<file path="src/rtl/adc_acq_pkg.sv">
// Shared types and constants for the AD9248 acquisition scheduler.
// Holds the FSM state encoding and the averaging-exponent clamp.
package adc_acq_pkg;

  localparam int DW_DEFAULT       = 14;
  localparam int MAX_LOG2_DEFAULT = 5;
  localparam int ACC_W            = DW_DEFAULT + MAX_LOG2_DEFAULT;

  typedef enum logic [1:0] {
    ST_IDLE,
    ST_SETTLE,
    ST_ACCUM,
    ST_OUT
  } state_t;

  function automatic logic [2:0] clamp_log2(input logic [2:0] log2,
                                            input logic [2:0] max_log2);
    return (log2 > max_log2) ? max_log2 : log2;
  endfunction

endpackage

</file>
<file path="src/rtl/adc_rr_arb2.sv">
// Two-requester round-robin arbiter: on a tie the requester that did not
// win last time is granted; a lone requester is always granted.
module adc_rr_arb2 (
  input  logic [1:0] req,
  input  logic       rr_last,
  input  logic       enable,
  output logic [1:0] gnt,
  output logic       id
);

  always_comb begin
    // NOTE: every output gets a default first so no path leaves it unassigned (no latch).
    gnt = 2'b00;
    id  = 1'b0;
    if (enable) begin
      case (req)
        2'b01: begin
          gnt = 2'b01;
          id  = 1'b0;
        end
        2'b10: begin
          gnt = 2'b10;
          id  = 1'b1;
        end
        2'b11: begin
          id  = ~rr_last;
          gnt = rr_last ? 2'b01 : 2'b10;
        end
        default: ;
      endcase
    end
  end

endmodule

</file>
<file path="src/rtl/adc_acq_sched.sv">
// Shares the AD9248 sample stream between two requesters: grants round-robin,
// drops settling samples, accumulates 2^log2 samples and returns the average.
module adc_acq_sched
  import adc_acq_pkg::*;
#(
  parameter int DW       = DW_DEFAULT,
  parameter int SETTLE   = 4,
  parameter int MAX_LOG2 = MAX_LOG2_DEFAULT
) (
  input  logic          clk,
  input  logic          sys_rst,
  input  logic          adc_valid,
  input  logic [DW-1:0] adc_data_a,
  input  logic [DW-1:0] adc_data_b,
  input  logic [1:0]    req,
  input  logic          req0_ch,
  input  logic [2:0]    req0_log2,
  input  logic          req1_ch,
  input  logic [2:0]    req1_log2,
  input  logic          abort,
  output logic [1:0]    gnt,
  output logic          busy,
  output logic          result_valid,
  output logic          result_id,
  output logic          result_ch,
  output logic [DW-1:0] result_data
);

  localparam int         AW    = DW + MAX_LOG2;
  localparam int         CW    = (MAX_LOG2 + 1 > 4) ? MAX_LOG2 + 1 : 4;
  localparam logic [2:0] MAX_L = 3'(MAX_LOG2);

  state_t          state;
  logic            rr_last;
  logic            sel_id;
  logic            sel_ch;
  logic [2:0]      sel_log2;
  logic [AW-1:0]   acc;
  logic [CW-1:0]   cnt;

  logic [1:0]      arb_gnt;
  logic            arb_id;
  logic [DW-1:0]   sample;
  logic [AW-1:0]   acc_sum;
  logic [CW-1:0]   cnt_inc;
  logic [CW-1:0]   acc_tgt;

  // Grants only in IDLE and never while reset is asserted.
  adc_rr_arb2 u_arb (
    .req     (req),
    .rr_last (rr_last),
    .enable  (state == ST_IDLE && !sys_rst),
    .gnt     (arb_gnt),
    .id      (arb_id)
  );

  assign gnt     = arb_gnt;
  assign busy    = (state != ST_IDLE);
  assign sample  = sel_ch ? adc_data_b : adc_data_a;
  assign acc_sum = acc + AW'(sample);
  assign cnt_inc = cnt + CW'(1);
  assign acc_tgt = CW'(1) << sel_log2;

  // NOTE: state registers use non-blocking assignments so every flop samples pre-edge values.
  always_ff @(posedge clk) begin
    if (sys_rst) begin
      state        <= ST_IDLE;
      rr_last      <= 1'b1;
      sel_id       <= 1'b0;
      sel_ch       <= 1'b0;
      sel_log2     <= '0;
      acc          <= '0;
      cnt          <= '0;
      result_valid <= 1'b0;
      result_id    <= 1'b0;
      result_ch    <= 1'b0;
      result_data  <= '0;
    end else begin
      result_valid <= 1'b0;
      case (state)
        ST_IDLE: begin
          if (|arb_gnt) begin
            rr_last  <= arb_id;
            sel_id   <= arb_id;
            sel_ch   <= arb_id ? req1_ch : req0_ch;
            sel_log2 <= clamp_log2(arb_id ? req1_log2 : req0_log2, MAX_L);
            acc      <= '0;
            cnt      <= '0;
            state    <= ST_SETTLE;
          end
        end
        ST_SETTLE: begin
          if (abort) begin
            state <= ST_IDLE;
          end else if (adc_valid) begin
            if (cnt_inc == CW'(SETTLE)) begin
              cnt   <= '0;
              state <= ST_ACCUM;
            end else begin
              cnt <= cnt_inc;
            end
          end
        end
        ST_ACCUM: begin
          // abort outranks the final strobe: no result is produced.
          if (abort) begin
            state <= ST_IDLE;
          end else if (adc_valid) begin
            acc <= acc_sum;
            cnt <= cnt_inc;
            if (cnt_inc == acc_tgt) begin
              state        <= ST_OUT;
              result_valid <= 1'b1;
              result_data  <= DW'(acc_sum >> sel_log2);
              result_id    <= sel_id;
              result_ch    <= sel_ch;
            end
          end
        end
        ST_OUT:  state <= ST_IDLE;
        default: state <= ST_IDLE;
      endcase
    end
  end

endmodule
</file>
<file path="config.mk">
export PLATFORM = ihp-sg13g2
export DESIGN_NAME = adc_acq_sched
export DESIGN_NICKNAME = d
export VERILOG_FILES = /design/src/rtl/adc_acq_pkg.sv /design/src/rtl/adc_rr_arb2.sv /design/src/rtl/adc_acq_sched.sv
export SDC_FILE = /design/constraint.sdc
export NUM_CORES = 1
export LEC_CHECK = 0
export ABC_AREA = 1
export BUFFER_PORTS_ARGS = -buffer_cell sg13g2_buf_2
export CORE_MARGIN = 22
export CORE_UTILIZATION = 50
export CTS_CLUSTER_SIZE = 4
export DETAILED_ROUTE_END_ITERATION = 6
export GPL_ROUTABILITY_DRIVEN = 0
export PLACE_DENSITY = 0.8
export SLEW_MARGIN = 20
export SYNTH_ARGS = -nofsm -noshare
export SYNTH_HDL_FRONTEND = slang
export SYNTH_SLANG_ARGS = --single-unit
</file>
<file path="constraint.sdc">
create_clock -name clk -period 2.7 [get_ports clk]
set_input_delay 0.54 -clock clk [delete_from_list [all_inputs] [get_ports clk]]
set_output_delay 0.54 -clock clk [all_outputs]
set_load 0.02 [all_outputs]
</file>
==> results of run 1 <==
[layer usage]
| metal | vias to the layer above | share of wire [%] |
|---|---|---|
| Metal5 | - | 0 |
| Metal3 | 100 | 40 |
| Metal1 | 2029 | - |
| Metal2 | 1623 | 57 |
| Metal4 | 0 | 3.8 |
[layout by cell type (no fill, tap or decap), drive strengths merged]
master / n
nand2: 143
buf: 100
a21oi: 57
inv: 57
nor2: 51
tiehi: 50
dfrbpq: 50
nand3: 34
o21ai: 31
nor3: 21
mux2: 18
xor2: 11
xnor2: 11
nand2b: 10
or2: 9
nor2b: 9
a22oi: 6
and2: 5
a21o: 4
nor4: 2
a221oi: 2
nand4: 1
[kinds of logic after synthesis]
group / Yosys count / synth area share [%]
xor+xnor: 22 / 4.62
compound gates: 100 / 13.6
flops: 50 / 35.4
other cells: 1 / 0.105
buf+inv: 77 / 7.93
mux: 18 / 4.72
simple gates: 285 / 33.5
[through the flow]
step | std cells | power, mW | instance area [um^2]
2_1_floorplan | 602 | 1.82 | 7270
3_3_place_gp | 667 | 1.99 | 7790
3_5_place_dp | 667 | 2.02 | 7790
4_1_cts | 682 | 2.32 | 7950
5_1_grt | 682 | 2.46 | 7950
6_report | 682 | 2.31 | 7950
[layout make-up]
| cell class | instances | area, um^2 |
|---|---|---|
| sequential | 50 | 2450 |
| clock buffer | 9 | 131 |
| timing repair buffer | 91 | 773 |
| clock inverter | 6 | 32.7 |
| multi-input combinational | 425 | 3910 |
| tie | 50 | 363 |
| fill | 764 | 5330 |
| inverter | 51 | 292 |
[worst reg2reg max path, delay by kind of cell, from the launching register on]
family | cells | stage delay (ns)
and+or+nand+nor | 19 | 1.33
buffers and inverters | 2 | 0.37
DFF | 1 | 0.29
muxes | 1 | 0.21
[state kept, by name, summed over array words and instances, names as in the netlist]
| signal | flops |
|---|---|
| sel_ch | 1 |
| sel_log2 | 3 |
| result_valid | 1 |
| result_id | 1 |
| cnt | 6 |
| state | 2 |
| acc | 19 |
| result_data | 14 |
| result_ch | 1 |
| rr_last | 1 |
| sel_id | 1 |
[power groups by stage]
stage | logic, mW | clock network (mW) | registers, mW
after global placement | 0.818 | 0 | 1.18
final | 0.846 | 0.304 | 1.16
after floorplan | 0.662 | 0 | 1.16
after detailed placement | 0.839 | 0 | 1.18
after global routing | 0.943 | 0.345 | 1.17
after CTS | 0.843 | 0.317 | 1.16
[path summary, 6_finish.rpt]
kind	end	slack, ns	startpoint	depth (start not counted)
max	result_data[11]	0.38	sel_ch	22
min	result_id	0.30	result_id	2
max reg2reg	result_data[11]	0.38	sel_ch	22
min reg2reg	result_id	0.30	result_id	2
[repair_timing]
action / in CTS / in global routing
endpoints found under the setup margin: 0 / 1
resized for setup: 0 / 1
hold endpoints to repair: 0 / 0
==> results.py, run 1 <==
metrics = {
    "logic_synthesis": {
        "ys_seq_area_share_pct": 35.4,
        "synth_area_leaders": "dfrbpq_1, nand2_1, a21oi_1",
        "synth_cell_type_count": 31,
        "synth.most_common_cell": "nand2_1",
        "syn_area_mm2": 0.00691,
        "syn_inst": 553,
        "synthFlopType": "dfrbpq_1",
        "ys_ff_latch": 50,
        "synth_area_leader_cell": "dfrbpq_1",
        "yosysTopAreaCellShare_pct": 35.4,
        "synthTopCellsByCount": "nand2_1, a21oi_1, nor2_1",
        "syn_area_per_cell_um2": 12.5,
        "synth_warnings": 1,
    },
    "pwr": {
        "ir_drop_mv": 4.36,
        "sw_frac_of_total_pct": 32.4,
        "leakage_nw": 360,
        "p_clk_share_pct": 13.1,
        "p_seq_share_pct": 50.3,
        "comb_power_share_pct": 36.6,
        "switchingPower_mw": 0.750,
        "power_density_mw_per_mm2": 291,
        "power.internal_mw": 1.56,
    },
    "worst_setup_path": {
        "crit_top_cell": "nand2_2",
        "slowest_stage": "dfrbpq_2",
        "critical_path_class": "reg2reg",
        "start_kind": "flip-flop",
        "critPathArrivalTime_ns": 2.44,
        "crit_required_ns": 2.82,
        "crit_chain": "buf_1, buf_1, mux2_1, nand2_1, nand2_1, nor2_1, nand2_2, nand2_2, nand2_2, nand2_2, nand3_1, nand2_2, nand2_2, nand2_2, nand3_1, nand2b_1, nand3_1, nand2_1, nor2_1, nor3_2, nor2b_2, nor2b_2",
        "worst_setup_path_end_kind": "flip-flop",
        "worst-path-max-fanout": 8,
        "critPathMaxStageDelay_ns": 0.29,
        "cp_top_family": "simple AND/OR/NAND/NOR gates",
        "timing.critical_path.buf_inv": 2,
    },
    "clock_tree": {
        "cts_buffers": 9,
        "cts_sinks": 50,
        "clk_latency_ns": 0.24,
        "clkSlewWorstSetupHoldPaths_ns": 0.05,
        "post-cts-setup-buffers": 0,
        "htree_levels": 3,
        "clk_path_buf_depth": 2,
        "cts_root_buffer": "buf_4",
        "cts_hold_buf": 0,
        "cts_tree": "done",
    },
    "placement": {
        "pre_cts_ws_ns": 0.230,
        "io_buffers": 61,
        "dpl.hpwl_um": 11400,
    },
    "routing": {
        "route.detailed.drc": 0,
        "dr_wl_metal3_um": 5400,
        "wl_metal4_um": 516,
        "drt_wl_total_um": 13700,
        "wl_metal2_um": 7740,
        "routedWlPerCell_um": 20.0,
        "drtAntennaViolNets": 0,
        "drtIter0Drc": 239,
        "vias_per_cell": 5.50,
        "vias": 3752,
        "dr.pass1.iters": 7,
    },
    "sta": {
        "skew_ns": 0.00800,
        "whs_ns": 0.300,
        "worst_slew_pin_slew_ns": 0.299,
        "final.min_clock_period_ns": 2.32,
        "tns_ns": 0,
        "drv_fanout": 0,
        "hold_viol": 0,
        "slew_headroom_pct": 88.1,
        "max_freq_mhz": 431,
        "setup_viol": 0,
        "timing.final.crit_share_pct": 86.0,
        "rsz0062_at_grt": "false",
        "slew_viol_final": 0,
        "fin_ws_ns": 0.379,
    },
    "floorplan": {
        "ios": 62,
        "die_y_um": 162,
        "num_rows": 30,
        "core_area_mm2": 0.0133,
        "dieArea_mm2": 0.0261,
        "taps": 0,
        "die_w_um": 162,
        "start_util_pct": 52.0,
    },
    "grt": {
        "grt.metal4_usage_pct": 0,
        "antenna_found_initial": 0,
        "groute.layer.metal3.usage_pct": 10.2,
        "busiest_layer": "Metal2",
        "grt.total_usage_pct": 7.30,
        "grt_pass1_wl_um": 22400,
        "use_metal2_pct": 20.3,
        "grt_max_degree": 9,
        "grt_pass1_vias": 3801,
        "grt_overflow": 0,
    },
    "finish": {
        "area_growth_pct": 15.0,
        "fin_nets": 720,
        "drive_gt1_share_pct": 13.9,
        "final_util_pct": 59.9,
        "diodes": 0,
    },
    "hold_path": {
        "min_path_type": "reg2reg",
    },
    "run": {
        "drv_cap": 0,
    },
    "outcome": {
        "status": "finished, final reports clean",
    },
}
Power figures use the tool's default switching activity.
==> inputs of run 2 (changes only) <==
Settings changed: PLACE_DENSITY 0.8 to 0.75.
==> run 2 against run 1 <==
  * Utilization shrank 0.068 points
  * Routed wire length decreased by 0.20%
  * Maximum frequency shrank 3.6%
  * Cell count is 0.15% lower
  * Via count is 0.99% higher
  * Die area did not move
  * Clock skew down 0.0042 ns
  * Critical path depth unchanged
  * Power up 0.20%
  * Combinational power hardly changed
  * Critical path type unchanged
  * Critical endpoint unchanged
  * Largest cell class unchanged
==> results.py, run 2 (synthesis gave the netlist of run 1 again) <==
metrics = {
    "clock_tree": {
        "cts_root_buffer": "buf_4",
        "clk_latency_ns": 0.24,
        "clk_path_buf_depth": 2,
        "post-cts-setup-buffers": 0,
        "cts_buffers": 9,
        "htree_levels": 3,
        "cts_sinks": 50,
        "cts_tree": "done",
        "clkSlewWorstSetupHoldPaths_ns": 0.05,
    },
    "worst_setup_path": {
        "crit_required_ns": 2.82,
        "critPathArrivalTime_ns": 2.53,
        "worst-path-max-fanout": 8,
        "crit_start": "sel_ch",
        "cp_top_family": "simple AND/OR/NAND/NOR gates",
        "critical_path_class": "reg2reg",
        "start_kind": "flip-flop",
        "worst_setup_path_end_kind": "flip-flop",
        "timing.critical_path.buf_inv": 2,
        "r2r-start": "sel_ch",
        "slowest_stage": "dfrbpq_2",
        "crit_chain": "buf_1, buf_1, mux2_1, nand2_1, nand2_1, nor2_1, nand2_2, nand2_2, nand2_2, nand2_2, nand3_1, nand2_2, nand2_2, nand2_2, nand3_1, nand2_2, nand3_1, nand2_1, nor2_1, nor3_2, nor2b_2, nor2b_2",
        "critPathMaxStageDelay_ns": 0.29,
        "crit_top_cell": "nand2_2",
    },
    "finish": {
        "layout.cells.non_filler": 681,
        "final_common_cell": "nand2_1",
        "regMostFlops": "acc",
        "drive_gt1_share_pct": 13.8,
        "fillCellCount": 797,
        "largest_register_ffs": 19,
        "fin_nets": 719,
        "area_growth_pct": 14.9,
        "most-common-layout-cells": "nand2_1, buf_2, a21oi_1, inv_1, nor2_1",
        "final_area_mm2": 0.00794,
        "ff_latch_area_mm2": 0.00245,
        "final_util_pct": 59.8,
        "diodes": 0,
        "largest_registers": "acc: 19 flops, result_data: 14 flops, cnt: 6 flops",
        "multi_input_area_mm2": 0.00391,
    },
    "sta": {
        "hold_viol": 0,
        "tns_ns": 0,
        "timing.final.crit_share_pct": 89.1,
        "setup_viol": 0,
        "skew_ns": 0.00380,
        "final.min_clock_period_ns": 2.41,
        "slew_viol_final": 0,
        "slew_headroom_pct": 89.1,
        "max_freq_mhz": 415,
        "drv_fanout": 0,
        "worst_slew_pin_slew_ns": 0.273,
        "rsz0062_at_grt": "false",
    },
    "grt": {
        "grt_pass1_vias": 3716,
        "grt_pass1_wl_um": 21800,
        "antenna_found_initial": 0,
        "grt.total_usage_pct": 7.09,
        "grt_overflow": 0,
        "grt_max_degree": 9,
    },
    "routing": {
        "dr.pass1.iters": 4,
        "route.detailed.drc": 0,
        "routedWlPerCell_um": 20.0,
        "dr_wl_metal3_um": 5540,
        "wl_metal4_um": 454,
        "vias": 3789,
        "vias_per_cell": 5.56,
        "drt_wl_total_um": 13600,
        "drtIter0Drc": 197,
        "wl_metal2_um": 7630,
        "drtAntennaViolNets": 0,
    },
    "pwr": {
        "ir_drop_mv": 2.90,
        "power_density_mw_per_mm2": 292,
        "totalPowerFinal_mw": 2.32,
        "leakage_nw": 352,
    },
    "placement": {
        "dp.cells": 666,
        "io_buffers": 61,
        "dpl.hpwl_um": 11400,
        "place_area_mm2": 0.00778,
    },
    "floorplan": {
        "ios": 62,
        "core_area_mm2": 0.0133,
        "taps": 0,
        "start_util_pct": 52.0,
        "die_y_um": 162,
        "die_w_um": 162,
        "dieArea_mm2": 0.0261,
        "num_rows": 30,
    },
    "run": {
        "drv_cap": 0,
    },
    "hold_path": {
        "min_path_type": "reg2reg",
        "hold_start": "result_id",
    },
    "outcome": {
        "status": "finished, final reports clean",
    },
}
[run 2: metal layers]
metal   GRT usage [%]  vias up  share of wire (%)
Metal1              -     2030                  -
Metal2           18.9     1668                 56
Metal3           10.5       91                 41
Metal4              0        0                3.3
Metal5              0        -                  0
[run 2: what timing repair did]
action | 4_1_cts | 5_1_grt
setup endpoints to repair | 0 | 5
hold buffers | 0 | 0
gates resized for setup | 0 | 1
[run 2: final timing paths]
check	endpoint	slack, ns	cells past startpoint
setup / recovery	result_data[11]	0.29	22
hold / removal	result_id	0.30	2
setup reg to reg	result_data[11]	0.29	22
hold reg to reg	result_id	0.30	2
[run 2: layout make-up]
type / instances / share of cell area, %
tie: 50 / 4.57
timing repair buffer: 90 / 9.62
sequential: 50 / 30.9
clock inverter: 6 / 0.411
clock buffer: 9 / 1.64
inverter: 51 / 3.68
multi-input combinational: 425 / 49.2
[run 2: worst register-to-register path, stage delays in order, from the launching register on]
cell      delay (ns)
dfrbpq_2        0.29
buf_1           0.15
buf_1           0.22
mux2_1          0.22
nand2_1         0.07
nand2_1         0.10
nor2_1          0.11
nand2_2         0.07
nand2_2         0.05
nand2_2         0.05
nand2_2         0.04
nand3_1         0.08
nand2_2         0.05
nand2_2         0.05
nand2_2         0.06
nand3_1         0.19
nand2_2         0.08
nand3_1         0.11
nand2_1         0.07
nor2_1          0.05
nor3_2          0.11
nor2b_2         0.05
nor2b_2         0.04
[run 2: where the power goes]
part	internal, mW	switching (mW)	total, mW
Clock	0.130	0.176	0.306
Combinational	0.319	0.528	0.847
Sequential	1.11	0.0530	1.17
[run 2: metrics by stage]
step	hold WS, ns	setup WS (ns)
finish	0.299	0.293
CTS	0.304	0.190
detailed placement	0.289	0.218
global route	0.339	0.0411
global placement	0.276	0.287
floorplan	0.286	0.495
==> inputs of run 3 (changes only) <==
Settings changed: PLACE_DENSITY 0.75 to 0.79.
==> run 3 against run 2 <==
  * Sequential power about the same
  * Clock power is 2% higher
  * Routed wire length grew 2.3%
  * Cell count increased by 0.29%
  * Clock-buffer cell count unchanged
  * Combinational power increased by 0.5%
  * Largest power group unchanged
==> results.py, run 3 (synthesis gave the netlist of run 1 again) <==
metrics = {
    "outcome": {
        "status": "finished, final reports clean",
    },
    "worst_setup_path": {
        "critical_path_class": "reg2reg",
        "rr_endpoint": "result_data[11]",
        "r2r-start": "sel_ch",
        "worstRegToRegCells": 22,
        "crit_required_ns": 2.82,
        "crit_top_cell": "nand2_2",
        "worst_setup_path_end_kind": "flip-flop",
        "slowest_stage": "dfrbpq_2",
        "start_kind": "flip-flop",
        "critPathArrivalTime_ns": 2.48,
        "cp_top_family": "simple AND/OR/NAND/NOR gates",
        "ff2ff_setup_slack_ns": 0.34,
        "critPathMaxStageDelay_ns": 0.27,
        "worst-path-max-fanout": 7,
        "timing.critical_path.buf_inv": 2,
        "crit_start": "sel_ch",
        "crit_chain": "buf_1, buf_1, mux2_1, nand2_1, nand2_1, nor2_1, nand2_2, nand2_2, nand2_2, nand2_2, nand3_1, nand2_2, nand2_2, nand2_2, nand3_1, nand2_2, nand3_1, nand2_1, nor2_1, nor3_2, nor2b_2, nor2b_2",
    },
    "finish": {
        "most-common-layout-cells": "nand2_1, buf_2, a21oi_1, inv_1, nor2_1",
        "largest_registers": "acc: 19 flops, result_data: 14 flops, cnt: 6 flops",
        "regMostFlops": "acc",
        "largest_register_ffs": 19,
        "final_common_cell": "nand2_1",
        "drive_gt1_share_pct": 13.9,
        "area_growth_pct": 15.1,
        "fin_nets": 721,
        "diodes": 0,
    },
    "clock_tree": {
        "cts_buffers": 9,
        "cts_tree": "done",
        "cts_sinks": 50,
        "clk_path_buf_depth": 2,
        "cts_hold_buf": 0,
        "clkSlewWorstSetupHoldPaths_ns": 0.05,
        "htree_levels": 3,
        "clk_latency_ns": 0.24,
        "cts_root_buffer": "buf_4",
    },
    "sta": {
        "rsz0062_at_grt": "false",
        "hold_viol": 0,
        "final.min_clock_period_ns": 2.36,
        "slew_viol_final": 0,
        "slew_headroom_pct": 89.7,
        "setup_viol": 0,
        "tns_ns": 0,
        "drv_fanout": 0,
        "timing.final.crit_share_pct": 87.3,
        "worst_slew_pin_slew_ns": 0.259,
        "whs_ns": 0.294,
        "max_freq_mhz": 424,
        "skew_ns": 0.00680,
    },
    "run": {
        "drv_cap": 0,
    },
    "floorplan": {
        "die_y_um": 162,
        "num_rows": 30,
        "die_w_um": 162,
        "taps": 0,
        "start_util_pct": 52.0,
        "dieArea_mm2": 0.0261,
        "core_area_mm2": 0.0133,
        "ios": 62,
    },
    "placement": {
        "dpl.hpwl_um": 11700,
        "io_buffers": 61,
    },
    "pwr": {
        "leakage_nw": 360,
        "power_density_mw_per_mm2": 292,
        "ir_drop_mv": 4.00,
    },
    "routing": {
        "drtIter0Drc": 187,
        "route.detailed.drc": 0,
        "drtAntennaViolNets": 0,
        "vias_per_cell": 5.59,
        "dr.pass1.iters": 4,
        "drt_wl_total_um": 13900,
        "vias": 3817,
        "routedWlPerCell_um": 20.4,
    },
    "grt": {
        "grt_max_degree": 9,
        "grt.total_usage_pct": 7.36,
        "grt_pass1_wl_um": 22600,
        "grt_pass1_vias": 3842,
        "grt_overflow": 0,
        "antenna_found_initial": 0,
    },
    "hold_path": {
        "whs_path_depth": 2,
        "hold_start": "result_id",
        "min_path_type": "reg2reg",
        "holdPathEnd": "result_id",
    },
}
==> run 3: changes by cell type in the layout (fill, tap and decap cells not counted) <==
cell   delta
buf_1     +1
buf_2     +1
==> run 3: metrics by stage <==
stage,std cells,util [%],power [mW],cell area (um^2),setup WS [ns]
6_report,683,59.9,2.33,7960,0.344
5_1_grt,683,59.9,2.47,7960,0.101
4_1_cts,683,59.9,2.33,7960,0.245
3_5_place_dp,668,58.7,2.02,7790,0.199
3_3_place_gp,668,58.7,1.99,7790,0.260
2_1_floorplan,602,-,1.82,7270,0.495
==> run 3: worst max-delay path by stage <==
stage	end	slack, ns	depth (start not counted)
floorplan	result_data[11]	0.50	25
global route	result_data[11]	0.10	22
CTS	result_data[11]	0.25	22
global placement	result_data[11]	0.26	26
detailed placement	result_data[11]	0.20	27
finish	result_data[11]	0.34	22
==> run 3: metal layers <==
metal | share of wire [%] | wire (um) | GRT usage, %
Metal4 | 4.2 | 582 | 0.105
Metal2 | 57 | 7930 | 20.0
Metal5 | 0 | 0 | 0
Metal3 | 39 | 5430 | 10.5
==> run 3: report_power, final <==
group,switching [mW],total (mW),internal [mW]
clock,0.181,0.311,0.130
combinational,0.529,0.851,0.322
sequential,0.0520,1.16,1.11
==> run 3: cell type report <==
class,count,area (um^2)
multi-input cells,425,3910
tie cells,50,363
flip-flops and latches,50,2450
clock inverters,6,32.7
clock buffers,9,131
inverters,51,292
fillers,773,5320
repair buffers,92,780
==> run 3: repair_timing <==
item | 4_1_cts | 5_1_grt
endpoints found under the hold margin | 0 | 0
endpoints found under the setup margin | 0 | 1
setup buffers | 0 | 0
resized for setup | 0 | 1
==> run 3: worst register-to-register path, stage delays in order (launching register included) <==
cell      delay [ns]
dfrbpq_2        0.27
buf_1           0.19
buf_1           0.23
mux2_1          0.22
nand2_1         0.05
nand2_1         0.08
nor2_1          0.09
nand2_2         0.07
nand2_2         0.05
nand2_2         0.05
nand2_2         0.03
nand3_1         0.08
nand2_2         0.06
nand2_2         0.06
nand2_2         0.06
nand3_1         0.17
nand2_2         0.08
nand3_1         0.10
nand2_1         0.06
nor2_1          0.05
nor3_2          0.12
nor2b_2         0.05
nor2b_2         0.04
